--- src/rtl/alu_mc.sv ---
// Multi-cycle WIDTH-bit ALU (ADD/SUB/AND/OR/XOR/SLT 1 edge, MUL/MULHU WIDTH+1 edges incl. accept) with registered NZCV.
// Valid/ready on both sides; a stalled consumer holds DONE and drops in_ready, back-pressuring issue.
module alu_mc #(
  parameter int WIDTH = 32
) (
  input  logic             clk,
  input  logic             rst,
  input  logic             in_valid,
  output logic             in_ready,
  input  logic [WIDTH-1:0] a,
  input  logic [WIDTH-1:0] b,
  input  logic [2:0]       control,
  output logic             out_valid,
  input  logic             out_ready,
  output logic [WIDTH-1:0] result,
  output logic [3:0]       flags
);

  localparam int CW = $clog2(WIDTH);

  typedef enum logic [1:0] {
    S_IDLE = 2'd0,
    S_MUL  = 2'd1,
    S_DONE = 2'd2
  } state_t;

  state_t             r_state;
  state_t             w_next;
  logic [WIDTH-1:0]   r_result;
  logic [3:0]         r_flags;
  logic [2*WIDTH-1:0] r_acc;
  logic [2*WIDTH-1:0] r_mcand;
  logic [WIDTH-1:0]   r_mplier;
  logic [CW-1:0]      r_cnt;
  logic               r_hi;

  logic               w_idle;
  logic               w_in_ready;
  logic               w_accept;
  logic               w_is_mul;
  logic               w_mul_last;
  logic [WIDTH:0]     w_add;
  logic [WIDTH:0]     w_sub;
  logic               w_add_v;
  logic               w_sub_v;
  logic [WIDTH-1:0]   w_alu_res;
  logic               w_alu_c;
  logic               w_alu_v;
  logic [2*WIDTH-1:0] w_acc_next;
  logic [WIDTH-1:0]   w_mul_res;

  // Any encoding other than MUL/DONE behaves as IDLE.
  always_comb begin
    w_idle     = (r_state != S_MUL) && (r_state != S_DONE);
    w_in_ready = w_idle || ((r_state == S_DONE) && out_ready);
    w_accept   = in_valid && w_in_ready;
    w_is_mul   = (control[2:1] == 2'b11);
    w_mul_last = (r_state == S_MUL) && (r_cnt == '0);
  end

  always_comb begin
    w_next = S_IDLE;
    case (r_state)
      S_MUL: w_next = w_mul_last ? S_DONE : S_MUL;
      S_DONE: begin
        if (w_accept)       w_next = w_is_mul ? S_MUL : S_DONE;
        else if (out_ready) w_next = S_IDLE;
        else                w_next = S_DONE;
      end
      default: begin
        if (w_accept) w_next = w_is_mul ? S_MUL : S_DONE;
      end
    endcase
  end

  always_comb begin
    w_add     = {1'b0, a} + {1'b0, b};
    w_sub     = {1'b0, a} + {1'b0, ~b} + {{WIDTH{1'b0}}, 1'b1};
    w_add_v   = (a[WIDTH-1] == b[WIDTH-1]) && (w_add[WIDTH-1] != a[WIDTH-1]);
    w_sub_v   = (a[WIDTH-1] != b[WIDTH-1]) && (w_sub[WIDTH-1] != a[WIDTH-1]);
    w_alu_res = '0;
    w_alu_c   = 1'b0;
    w_alu_v   = 1'b0;
    case (control)
      3'b000: begin w_alu_res = w_add[WIDTH-1:0]; w_alu_c = w_add[WIDTH]; w_alu_v = w_add_v; end
      3'b001: begin w_alu_res = w_sub[WIDTH-1:0]; w_alu_c = w_sub[WIDTH]; w_alu_v = w_sub_v; end
      3'b010: w_alu_res = a & b;
      3'b011: w_alu_res = a | b;
      3'b100: w_alu_res = a ^ b;
      3'b101: w_alu_res = {{(WIDTH-1){1'b0}}, w_sub[WIDTH-1] ^ w_sub_v};
      default: w_alu_res = '0;
    endcase
  end

  // Shift-add: the multiplicand walks left while the multiplier walks right.
  always_comb begin
    w_acc_next = r_acc + (r_mplier[0] ? r_mcand : '0);
    w_mul_res  = r_hi ? w_acc_next[2*WIDTH-1:WIDTH] : w_acc_next[WIDTH-1:0];
  end

  always_ff @(posedge clk) begin
    if (rst) begin
      r_state  <= S_IDLE;
      r_result <= '0;
      r_flags  <= '0;
      r_acc    <= '0;
      r_mcand  <= '0;
      r_mplier <= '0;
      r_cnt    <= '0;
      r_hi     <= 1'b0;
    end else begin
      r_state <= w_next;
      if (w_accept) begin
        if (w_is_mul) begin
          r_mcand  <= {{WIDTH{1'b0}}, a};
          r_mplier <= b;
          r_acc    <= '0;
          r_cnt    <= CW'(WIDTH - 1);
          r_hi     <= control[0];
        end else begin
          r_result <= w_alu_res;
          r_flags  <= {w_alu_res[WIDTH-1], (w_alu_res == '0), w_alu_c, w_alu_v};
        end
      end else if (r_state == S_MUL) begin
        r_acc    <= w_acc_next;
        r_mcand  <= r_mcand << 1;
        r_mplier <= r_mplier >> 1;
        r_cnt    <= r_cnt - CW'(1);
        if (w_mul_last) begin
          r_result <= w_mul_res;
          r_flags  <= {w_mul_res[WIDTH-1], (w_mul_res == '0), 2'b00};
        end
      end
    end
  end

  assign in_ready  = w_in_ready;
  assign out_valid = (r_state == S_DONE);
  assign result    = r_result;
  assign flags     = r_flags;

endmodule

--- config.mk ---
export PLATFORM = asap7
export DESIGN_NAME = alu_mc
export DESIGN_NICKNAME = d
export VERILOG_FILES = /design/src/rtl/alu_mc.sv
export SDC_FILE = /design/constraint.sdc
export NUM_CORES = 1
export LEC_CHECK = 0
export ABC_CLOCK_PERIOD_IN_PS = 1125
export BUFFER_PORTS_ARGS = -buffer_cell BUFx2_ASAP7_75t_R
export CORE_MARGIN = 1
export CORE_UTILIZATION = 60
export CORNER = TC
export CTS_CLUSTER_SIZE = 8
export DETAILED_ROUTE_END_ITERATION = 10
export GPL_ROUTABILITY_DRIVEN = 0
export PLACE_DENSITY = 0.8
export SLEW_MARGIN = 10
export SYNTH_ARGS = -nofsm -noshare
export SYNTH_HDL_FRONTEND = slang
export SYNTH_SLANG_ARGS = --single-unit
--- constraint.sdc ---
# times in ps, capacitances in fF
create_clock -name clk -period 1125 [get_ports clk]
set_input_delay 112.5 -clock clk [delete_from_list [all_inputs] [get_ports clk]]
set_output_delay 112.5 -clock clk [all_outputs]
set_load 10 [all_outputs]
=== Word level (Yosys, flattened, before mapping) ===
Index checks and enable logic that the tools add are counted.

* Register bits after elaboration: 204
* Output and inout port bits: 38

* Equal/unequal tests: 16
* Mux-type cells: 31
* Bitwise logic cells: 5
* Add/sub/neg operators: 5
* Reductions and logical operators: 16

{| class="wikitable"
|+ Operators with widths
! cell !! number
|-
| $mux 64 || 7
|-
| $mux 32 || 8
|-
| $pmux 32 s6 || 1
|-
| $add 32x32->33 || 2
|-
| $add 64x64->64 || 1
|-
| $logic_not 32->1 || 2
|-
| $add 33x1->33 const B || 1
|-
| $and 32x32->32 || 1
|-
| $not 32->32 || 1
|-
| $or 32x32->32 || 1
|-
| $xor 32x32->32 || 1
|-
| $mux 4 || 4
|-
| $mux 5 || 3
|-
| $mux 2 || 5
|-
| $eq 3x2->1 const B || 2
|-
| $eq 3x3->1 const B || 2
|-
| $logic_and 1x1->1 || 6
|-
| $logic_not 5->1 || 1
|-
| $sub 5x1->5 const B || 1
|-
| $eq 2x2->1 const B || 2
|-
| $ne 2x1->1 const B || 2
|-
| $ne 2x2->1 const B || 2
|-
| $pmux 1 s2 || 2
|-
| $pmux 2 s2 || 1
|-
| 10 further kinds || 14
|}

=== Depth between registers and ports, before layout ===
Gate-level depths: netlist (run 1).

* Depth after elaboration: 10
* Gate-level depth with buffers: 23
* Depth with buffers taken out: 16

=== Worst setup path before layout (run 1) ===
Ideal clock, no wire load.

* Kind: reg-to-reg
* Start point: register r_mplier[0]
* End point: register r_flags[2] (netlist: flags[2])
* Setup slack: 291.3 ps
* Buffers on the path: 8
* Required time: 1104.7 ps
* Arrival time: 813.4 ps
* Setup time: 20.3 ps
* Period minus slack after synthesis: 833.7 ps
* Stages on the path, launching flop included: 24
* Cells stage by stage: DFFHQNx1 BUFx6f BUFx2 BUFx2 BUFx3 BUFx3 BUFx2 BUFx2 BUFx2 NOR2x1 FAx1 NOR2x1 MAJx2 AO21x1 AOI211x1 OR5x1 AO21x1 OA211x2 AO211x2 AND5x2 AND5x1 AND5x1 AND5x1 AO221x2

* Word-level cells in the longest chain between the ends: 7

{| class="wikitable"
|+ RTL lines
! what !! RTL line !! text
|-
| start, declared || 33 || <nowiki>logic [WIDTH-1:0] r_mplier;</nowiki>
|-
| start signal, assigned || 127 || <nowiki>r_mplier <= r_mplier >> 1;</nowiki>
|-
| $mux 64 || 97 || <nowiki>w_acc_next = r_acc + (r_mplier[0] ? r_mcand : '0);</nowiki>
|-
| $add 64x64->64 || 97 ||
|-
| $mux 32 || 98 || <nowiki>w_mul_res = r_hi ? w_acc_next[2*WIDTH-1:WIDTH] : w_acc_next[WIDTH-1:0];</nowiki>
|-
| $logic_not 32->1 || 131 || <nowiki>r_flags <= {w_mul_res[WIDTH-1], (w_mul_res == '0), 2'b00};</nowiki>
|-
| $mux 4 || 129 || <nowiki>if (w_mul_last) begin</nowiki>
|-
| $mux 4 || 124 || <nowiki>end else if (r_state == S_MUL) begin</nowiki>
|-
| $mux 4 || 113 || <nowiki>if (w_accept) begin</nowiki>
|-
| end signal, assigned || 122 || <nowiki>r_flags <= {w_alu_res[WIDTH-1], (w_alu_res == '0), w_alu_c, w_alu_v};</nowiki>
|-
| end signal, assigned || 131 ||
|-
| end, declared || 30 || <nowiki>logic [3:0] r_flags;</nowiki>
|}

No other way between the ends. The select of a mux whose other input is x is not followed.
A chain may end at the register's enable or synchronous reset.

=== Worst setup path in the final report (run 1) ===
Same ends and word-level chain as after synthesis.

==> impl_results.md, run 1 <==
* Outcome: finished, final reports clean
* Clk root buf: BUFx8
* Register area at 59.2 µm²
* CTS Sinks at 203
* Top-count cell post-synth: BUFx2
* Site Rows at 92
* Max_slew headroom at 15.7%
* Post-CTS setup buffers at 0
* Layout filler cell count at 3,127
* Max_cap viols at 0
* Clk Latency, worst-skew pair at 105 ps
* DP Area at 370 µm²
* Layout Nets at 3,140
* CP max FO at 111
* Fmax at 1.17 GHz
* Type of element launching the critical path: register
* Synth cell count leaders: 288 x BUFx2, 228 x INVx1, 218 x AND2x2
* Post-synth top area share at 15.6%
* Crit path required time at 1209 ps
* Power Total at 0.779 mW
* CP arrival at 940 ps
* Worst r2r path cells at 13
* DRC at 0
* Crit-path slowest cell: DFFHQNx3
* Vias per inst at 9.73
* Post-route ant nets at 0
* Hold path depth at 3
* Setup crit end kind: register
* Sum Neg Setup Slack at 0 ps
* Seq/Total Area, Yosys at 15.6%
* Asr flop ratio synth at 0%
* Post-CTS sizing at 0
* Synth Net Count at 3,287
* Core area at 622 µm²
* Drt pass-1 iters at 4
* Warnings from Yosys at 1
* Vias at 31,857
* Critical path, cell by cell: BUFx10 > OR5x1 > AND3x1 > OR4x1 > AND2x2 > AO221x1 > OA21x2 > XNOR2x2 > OA21x2 > AND5x1 > AND5x1 > AND5x1 > AO221x2
* Min Tclk post-route at 855 ps
* Slowest Stage Delay on Critical Path at 145 ps
* Syn Std Cell Area at 378 µm²
* Syn Inst Count at 3,213
* Skew final at 13.1 ps
* Synth Register Bits at 203
* Final hold viol count at 0
* Initial core utilization at 60.8%
* Max IR drop VDD at 1.43 mV
* Post-synth cell types at 50
* Overflow after GRT at 0
* Number of port buffers at 108
* Vias in the first global route at 27,522
* Final Setup Violations at 0
* Main area contributors after synthesis: DFFHQNx1 16%, XNOR2x2 8.3%, BUFx2 5.5%, AND2x2 5.0%, OA21x2 4.4%
* Final period util at 76.0%
* Worst Tran Pin Value at 270 ps
* CTS tree: done
* Total global-route track usage at 16.3%
* Hold crit path type: in -> reg
* Starting DRT DRC Count at 1,165
* Pleak at 363 nW
* Hold buffers post-CTS at 0
* Fin util at 61.6%
* Cts bufs inserted at 29
* Area leader, netlist: DFFHQNx1
* Final instance area at 383 µm²
* Max Slew Vio Count at 0
* Max H-tree Level at 1
* Avg Cell Area, Syn at 0.118 µm²
* CTS clk-pin slew, worst paths at 11 ps
* Routed len/inst at 3.19 µm
* First-pass GRT wire length at 15,400 µm
* Worst hold margin at 44.8 ps
* I/O pin cnt at 109
* CP Class: reg -> reg
* Unrepaired setup endpoints after global routing: no
* Post-synth top flop: DFFHQNx1
* Post-Route WL at 10,400 µm
* Die width at 27.1 µm
* Die Ht at 27.1 µm
* P per Cell Area at 2030 nW/µm²
* Area occupied by multi-input gates at 286 µm²
* CTS max path bufs at 3
* Most frequent CP cell: AND5x1
* N_diodes at 0
* Share of post-route cells with drive strength above 1 at 44.9%
* Die footprint at 735 µm²
* Pin count of the biggest net entering global routing at 116
* Area Growth Syn to Fin at 1.29%
* HPWL after DPL at 7860 µm
## worst paths after layout
path | endpoint | slack [ps] | start
worst max-delay path | flags[2] | 270 | r_mplier[0]
worst min register to register | r_mplier[9] | 58 | r_mplier[9]
worst max register to register | flags[2] | 270 | r_mplier[0]
worst min-delay path | r_state[1] | 45 | out_ready
## per-layer routing
metal / share of wire [%] / track usage [%] / wire, µm
M3: 47 / 32.2 / 4920
M6: 0.15 / 0.0760 / 16
M7: 0.038 / 0 / 4
M5: 4.2 / 4.30 / 441
M4: 16 / 5.57 / 1700
M2: 32 / 37.3 / 3360
## flip-flops by register name, indices dropped and copies added (netlist names)
register and cells:
r_hi 1, flags 3, r_mplier 32, result 32, r_mcand 64, r_acc 64, r_state 2, r_cnt 5
## per-stage QoR
| stage | setup WS (ps) | cells |
|---|---|---|
| after floorplan | 291 | 3213 |
| after global placement | 374 | 3215 |
| after detailed placement | 363 | 3215 |
| after CTS | 362 | 3269 |
| after global routing | 334 | 3273 |
| final | 270 | 3273 |
## layout make-up
cell class | instances | area share (%)
Multi-Input combinational cell | 2473 | 74.6
Sequential cell | 203 | 15.5
Timing Repair Buffer | 131 | 3.00
Clock buffer | 53 | 2.86
Inverter | 228 | 2.61
Tap cell | 184 | 1.40
Clock inverter | 1 | 0.114
## report_power, final
part | leakage [nW] | switching, mW | internal, mW
combinational | 301 | 0.132 | 0.0946
clock | 16.7 | 0.107 | 0.197
sequential | 45.0 | 0.0175 | 0.230
## layout by cell type (no fill, tap or decap), types with 43 or more instances in the layout
master and n:
INVx1 227, AND2x2 218, DFFHQNx1 201, XNOR2x2 196, OR2x2 180, AO21x1 171, NOR2x1 170, OA21x2 162
OR3x1 131, BUFx2 130, OA211x2 129, NAND2x1 126, MAJx2 116, AOI21x1 98, AND3x1 85, AOI211x1 85
OR4x1 80, AO32x1 73, XOR2x2 51, OAI22x1 43
## critical path: cells and delay by family, from the launching register on
family / cells / cell delay (ps)
AND/OR/NAND/NOR: 7 / 330
flip-flops: 1 / 145
AO/OA/AOI/OAI: 4 / 141
buffers and inverters: 1 / 76
XOR/XNOR: 1 / 31
## cells by family after synthesis
| kind of cell | Yosys count | share of synthesized area, % |
|---|---|---|
| compound gates | 999 | 33.9 |
| xor+xnor | 248 | 10.5 |
| fa+ha+maj | 119 | 4.18 |
| buf+inv | 537 | 8.83 |
| flops | 203 | 15.6 |
| simple gates | 1107 | 26.9 |
No activity file was read; power rests on OpenSTA's default activity.
==> run 2: changes to the inputs <==
ABC_CLOCK_PERIOD_IN_PS = 790   (was 1125)
clock period = 790 ps   (was 1125 ps; I/O delays follow)
==> run 2 against run 1 <==
Net effect:
- worst hold slack got worse by 35 ps
- worst setup slack got worse by 170 ps
- sequential share of layout area about the same
- final area is 0.14% lower
- sequential power is 42% higher
- non-clock buffer count rose by 6
- combinational power up 42%
- final cell count increased by 0.18%
- clock-buffer cell count is the same
- critical endpoint unchanged
==> impl_results.md, run 2 (same netlist as run 1, synthesis figures left out) <==
* Outcome: finished, final reports clean (unchanged)
* Biggest regs: r_acc: 64 flops, r_mcand: 64 flops (unchanged)
* Reg2reg start: r_mplier[0] (unchanged)
* Worst r2r path cells at 13 (unchanged)
* Flop pwr share at 31.7% (was 31.8%)
* Switch share at 32.9% (about the same)
* Unrepaired setup endpoints after global routing: no (unchanged)
* I/O pin cnt at 109 (unchanged)
* Clk root buf: BUFx8 (unchanged)
* Max Slew Vio Count at 0 (unchanged)
* Final Setup Violations at 0 (unchanged)
* M3 wire len at 4870 µm (was 4920 µm)
* Max IR drop VDD at 2.27 mV (was 1.43 mV)
* Vias at 31,620 (was 31,857)
* Psw at 0.364 mW (was 0.256 mW)
* CTS max path bufs at 3 (unchanged)
* Final hold viol count at 0 (unchanged)
* Hold path startpoint: out_ready (unchanged)
* N_diodes at 0 (unchanged)
* Hold buffers post-CTS at 0 (unchanged)
* Post-route ant nets at 0 (unchanged)
* Pin count of the biggest net entering global routing at 97 (was 116)
* Cts bufs inserted at 29 (unchanged)
* Finished Layout Cells at 3,279 (was 3,273)
* Most frequent cells in the layout: 227 x INVx1, 218 x AND2x2, 201 x DFFHQNx1 (unchanged)
* End of the worst register-to-register path: flags[2] (unchanged)
* Pleak at 361 nW (was 363 nW)
* Initial core utilization at 60.8% (unchanged)
* Sum Neg Setup Slack at 0 ps (unchanged)
* CTS clk-pin slew, worst paths at 11 ps (about the same)
* Crit path required time at 879 ps (was 1209 ps)
* DRC at 0 (unchanged)
* Clk Latency, worst-skew pair at 106 ps (was 105 ps)
* Post-Route WL at 10,400 µm (about the same)
* Drt pass-1 iters at 7 (was 4)
* Max H-tree Level at 1 (unchanged)
* Number of port buffers at 108 (unchanged)
* Max_cap viols at 0 (unchanged)
* Most common cell after layout, fill and taps aside: INVx1 (unchanged)
* Vias per inst at 9.64 (was 9.73)
* Hold EP: r_state[1] (unchanged)
* First-pass GRT wire length at 15,200 µm (was 15,400 µm)
* R2r setup slk at 101 ps (was 270 ps)
* CP max FO at 29 (was 111)
* Setup crit end kind: register (unchanged)
* CTS Sinks at 203 (unchanged)
* Total global-route track usage at 16.1% (was 16.3%)
* Worst hold margin at 10.1 ps (was 44.8 ps)
* Hold path depth at 3 (unchanged)
* Final period util at 87.2% (was 76.0%)
* Post-CTS sizing at 0 (unchanged)
* Hold crit path type: in -> reg (unchanged)
* Max_slew headroom at 12.9% (was 15.7%)
* Clk pwr share at 39.1% (was 39.0%)
* Skew final at 14.5 ps (was 13.1 ps)
* Area Growth Syn to Fin at 1.15% (was 1.29%)
* CTS tree: done (unchanged)
* HPWL after DPL at 7900 µm (was 7860 µm)
* Final worst setup slack at 101 ps (was 270 ps)
* Core area at 622 µm² (unchanged)
* M2 Wirelength at 3380 µm (was 3360 µm)
* CP arrival at 778 ps (was 940 ps)
* Routed len/inst at 3.16 µm (was 3.19 µm)
* CP Class: reg -> reg (unchanged)
* Type of element launching the critical path: register (unchanged)
* P per Cell Area at 2890 nW/µm² (was 2030 nW/µm²)
* Pre-CTS setup slack at 105 ps (was 363 ps)
* Layout Nets at 3,146 (was 3,140)
* Cell Int Power at 0.742 mW (was 0.522 mW)
* Combinational power share at 29.2% (was 29.1%)
* Die footprint at 735 µm² (unchanged)
* Post-CTS setup buffers at 0 (unchanged)
* Site Rows at 92 (unchanged)
* Die Ht at 27.1 µm (unchanged)
* Overflow after GRT at 0 (unchanged)
* Starting DRT DRC Count at 1,005 (was 1,165)
* Cells after DPL at 3,225 (was 3,215)
* Share of post-route cells with drive strength above 1 at 45.0% (was 44.9%)
* Die width at 27.1 µm (unchanged)
* Layout filler cell count at 3,090 (was 3,127)
* Vias in the first global route at 26,922 (was 27,522)
* Min Tclk post-route at 689 ps (was 855 ps)
* Worst Tran Pin Value at 279 ps (was 270 ps)
* Fmax at 1.45 GHz (was 1.17 GHz)
* M4 routed WL at 1750 µm (was 1700 µm)
## run 2: cell type report
cell class              count  area [µm²]  area share [%]
inverters                 228        9.99            2.61
repair buffers            137        11.0            2.86
well taps                 184        5.37            1.40
clock buffers              53        11.0            2.87
flip-flops and latches    203        59.2            15.5
clock inverters             1       0.437           0.114
multi-input cells        2473         286            74.7
## run 2: critical path, cell delays in order, from the launching register on
cell      delay (ps)
DFFHQNx3         107
BUFx3             65
OR5x1             62
AO33x2            50
OR3x2             47
OR5x1             60
AOI211x1          18
AO32x1            29
AO211x2           27
AND5x2            37
AND5x1            45
AND5x1            44
AND5x1            42
AO221x2           23
## run 2: power by group through the flow
stage | registers, mW | clock network [mW] | logic (mW)
CTS | 0.350 | 0.433 | 0.318
global placement | 0.357 | 0 | 0.313
detailed placement | 0.358 | 0 | 0.317
finish | 0.351 | 0.433 | 0.323
floorplan | 0.343 | 0 | 0.294
global route | 0.351 | 0.445 | 0.331
## run 2: worst max path at each step
stage               slack [ps]        start       end
CTS                        108  r_mplier[0]  flags[2]
global route                91  r_mplier[0]  flags[2]
floorplan                    2  r_mplier[0]  flags[2]
finish                     101  r_mplier[0]  flags[2]
global placement           117  r_mplier[0]  flags[2]
detailed placement         105  r_mplier[0]  flags[2]
## run 2: routing by layer
metal | global-route usage [%] | share of wire, % | vias up
M1 | - | - | 11303
M2 | 36.8 | 33 | 17034
M3 | 31.9 | 47 | 2964
M4 | 6.27 | 17 | 306
M5 | 3.60 | 3.6 | 13
M6 | 0 | 0.13 | 0
M7 | 0 | 0 | -
## run 2: stage by stage
| stage | power, mW | util [%] | cell area (µm²) |
|---|---|---|---|
| 3_5_place_dp | 0.674 | 59.7 | 371 |
| 4_1_cts | 1.10 | 61.5 | 383 |
| 2_1_floorplan | 0.637 | - | 379 |
| 6_report | 1.11 | 61.5 | 383 |
| 5_1_grt | 1.13 | 61.5 | 383 |
| 3_3_place_gp | 0.670 | 59.7 | 371 |
==> run 3: changes to the inputs <==
ABC_AREA = 1   (was default)
ABC_CLOCK_PERIOD_IN_PS = 715   (was 790)
clock period = 715 ps   (was 790 ps; I/O delays follow)
==> run 3 against run 2 <==
Net effect:
- combinational power up 8.0%
- power up 8.5%
- worst hold slack better by 9.7 ps
- global-route usage down 0.48 points
- critical endpoint unchanged
- non-clock buffer count down 5
- routed wire length down 6.9%
- final area up 2.3%
- core utilization up 1.7 points
==> impl_results.md, run 3 <==
* Setup crit end kind: register (unchanged)
* Die footprint at 730 µm² (was 735 µm²)
* Unrepaired setup endpoints after global routing: no (unchanged)
* Most frequent cells in the layout: 495 x INVx1, 400 x NOR2x1, 392 x AOI21x1 (was 227 x INVx1, 218 x AND2x2, 201 x DFFHQNx1)
* Hold buffers post-CTS at 0 (unchanged)
* Cts bufs inserted at 29 (unchanged)
* Power Total at 1.20 mW (was 1.11 mW)
* CP arrival at 701 ps (was 778 ps)
* Type of element launching the critical path: register (unchanged)
* Worst path buffer plus inverter count at 2 (was 1)
* Starting DRT DRC Count at 593 (was 1,005)
* Vias in the first global route at 26,484 (was 26,922)
* Final Setup Violations at 0 (unchanged)
* Crit-path slowest cell: DFFHQNx3 (unchanged)
* Sum Neg Setup Slack at 0 ps (unchanged)
* Warnings from Yosys at 1 (unchanged)
* Most frequent CP cell: NOR2x1 (was AND5x1)
* Post-route ant nets at 0 (unchanged)
* Synth Register Bits at 203 (unchanged)
* Post-CTS sizing at 0 (unchanged)
* Synth Net Count at 3,562 (was 3,287)
* Post-synth cell types at 39 (was 50)
* Post-synth top flop: DFFHQNx1 (unchanged)
* CP Class: reg -> reg (unchanged)
* Vias at 29,741 (was 31,620)
* Min Tclk post-route at 613 ps (was 689 ps)
* Top-count cell post-synth: INVx1 (was BUFx2)
* Site Rows at 92 (unchanged)
* Pleak at 356 nW (was 361 nW)
* Max H-tree Level at 1 (unchanged)
* Routed len/inst at 2.59 µm (was 3.16 µm)
* CP max FO at 26 (was 29)
* HPWL after DPL at 7970 µm (was 7900 µm)
* Share of post-route cells with drive strength above 1 at 26.4% (was 45.0%)
* Total global-route track usage at 15.6% (was 16.1%)
* Avg Cell Area, Syn at 0.108 µm² (was 0.118 µm²)
* Max_cap viols at 0 (unchanged)
* Slowest Stage Delay on Critical Path at 95 ps (was 107 ps)
* Skew final at 14.0 ps (was 14.5 ps)
* Clk Latency, worst-skew pair at 104 ps (was 106 ps)
* Asr flop ratio synth at 0% (unchanged)
* Worst hold margin at 19.8 ps (was 10.1 ps)
* Most common cell after layout, fill and taps aside: INVx1 (unchanged)
* CTS tree: done (unchanged)
* Drt pass-1 iters at 4 (was 7)
* Area leader, netlist: DFFHQNx1 (unchanged)
* Vias per inst at 7.96 (was 9.64)
* Main area contributors after synthesis: DFFHQNx1 16%, AOI21x1 12%, NOR2x1 9.3%, NAND2x1 9.1%, OAI21x1 9.0% (was DFFHQNx1 16%, XNOR2x2 8.3%, BUFx2 5.5%, AND2x2 5.0%, OA21x2 4.4%)
* Area Growth Syn to Fin at 4.30% (was 1.15%)
* Max Slew Vio Count at 0 (unchanged)
* Seq/Total Area, Yosys at 15.8% (was 15.6%)
* Post-CTS setup buffers at 0 (unchanged)
* Pin count of the biggest net entering global routing at 164 (was 97)
* Syn Inst Count at 3,488 (was 3,213)
* Worst Tran Pin Value at 277 ps (was 279 ps)
* First-pass GRT wire length at 14,500 µm (was 15,200 µm)
* Number of port buffers at 108 (unchanged)
* N_diodes at 0 (unchanged)
* Die Ht at 27.0 µm (was 27.1 µm)
* Final hold viol count at 0 (unchanged)
* Overflow after GRT at 0 (unchanged)
* Clk root buf: BUFx8 (unchanged)
* Layout Nets at 3,601 (was 3,146)
* Initial core utilization at 60.6% (was 60.8%)
* Syn Std Cell Area at 376 µm² (was 378 µm²)
* Die width at 27.0 µm (was 27.1 µm)
* CTS Sinks at 203 (unchanged)
* Max_slew headroom at 13.4% (was 12.9%)
* Biggest regs: r_acc: 64 flops, r_mcand: 64 flops (unchanged)
* CTS clk-pin slew, worst paths at 12 ps (was 11 ps)
* CTS max path bufs at 3 (unchanged)
* DRC at 0 (unchanged)
* DP Area at 381 µm² (was 371 µm²)
* CP delay by family, top: simple AND/OR/NAND/NOR gates (unchanged)
* Outcome: finished, final reports clean (unchanged)
* Max IR drop VDD at 2.07 mV (was 2.27 mV)
* P per Cell Area at 3060 nW/µm² (was 2890 nW/µm²)
* Final period util at 85.7% (was 87.2%)
* Fmax at 1.63 GHz (was 1.45 GHz)
* Synth cell count leaders: 498 x INVx1, 400 x NOR2x1, 392 x AOI21x1 (was 288 x BUFx2, 228 x INVx1, 218 x AND2x2)
* Hold crit path type: in -> reg (unchanged)
* I/O pin cnt at 109 (unchanged)
* Post-synth top area share at 15.8% (was 15.6%)
* Final instance area at 392 µm² (was 383 µm²)
* Critical path, cell by cell: BUFx6f > NOR2x1 > XOR2x2 > NAND2x1 > NOR2x1 > NAND2x1 > NOR2x1 > INVx2 > NOR2x1 > OAI21x1 > NAND3x1 > NAND2x1 > AOI21x1 > NAND2x1 > NOR2x1 > NAND2x1 > NOR2x1 > AOI21x1 > AOI21x1 (was BUFx3 > OR5x1 > AO33x2 > OR3x2 > OR5x1 > AOI211x1 > AO32x1 > AO211x2 > AND5x2 > AND5x1 > AND5x1 > AND5x1 > AO221x2)
* Post-Route WL at 9660 µm (was 10,400 µm)
* Crit path required time at 803 ps (was 879 ps)
* Fin util at 63.2% (was 61.5%)
* Core area at 620 µm² (was 622 µm²)
## run 3: changes by cell type after synthesis, sizes merged, moves of 169 or more
| cell | change |
|---|---|
| AOI21 | +294 |
| BUF | -185 |
| INV | +298 |
| NAND2 | +299 |
| NOR2 | +298 |
| OAI21 | +263 |
| OR2 | -169 |
| XNOR2 | -178 |
## run 3: final timing paths
path               start      endpoint  slack (ps)  cells past startpoint
max          r_mplier[0]      flags[2]         102                     19
min                b[14]  r_mplier[14]          20                      4
max reg2reg  r_mplier[0]      flags[2]         102                     19
min reg2reg  r_mplier[6]   r_mplier[5]          64                      2
## run 3: cell type report
type                       count  area (µm²)
inverter                     526        23.5
clock inverter                 1       0.146
clock buffer                  53        11.0
timing repair buffer         132        10.2
sequential                   203        59.2
fill                        3438         228
multi-input combinational   2635         282
tap                          184        5.37
## run 3: report_power, final
part	leakage, nW	switching [mW]	internal, mW	total (mW)
Sequential	45.0	0.0164	0.363	0.380
Clock	16.5	0.163	0.308	0.471
Combinational	295	0.222	0.127	0.349
## run 3: metrics by stage
stage	std cells	setup slack, ps
after floorplan	3488	208
after global placement	3680	133
after detailed placement	3680	128
after CTS	3734	117
after global routing	3734	87.3
final	3734	102
## run 3: worst reg2reg max path, delay by kind of cell (launching register included)
kind | cells | stage delay [ps]
buf+inv | 2 | 67
compound gates | 4 | 66
simple gates | 12 | 326
flops | 1 | 95
xor+xnor | 1 | 46
## run 3: logic make-up (layout without fill, tap and decap cells)
logic type                 Yosys count  in the layout  share of synthesized area (%)
xor gates and xnor gates           181            181                           7.75
adders and majority gates            5              5                          0.233
buffers and inverters              650            712                           9.07
AOI/OAI and AO/OA                 1170           1170                           34.6
DFF                                203            203                           15.8
and+or+nand+nor                   1279           1279                           32.5
## run 3: routing by layer
metal | routed length, µm | global-route usage (%)
M2 | 3120 | 34.4
M3 | 5000 | 34.3
M4 | 1230 | 3.44
M5 | 301 | 3.18
M6 | 3 | 0
M7 | 10 | 0.0763
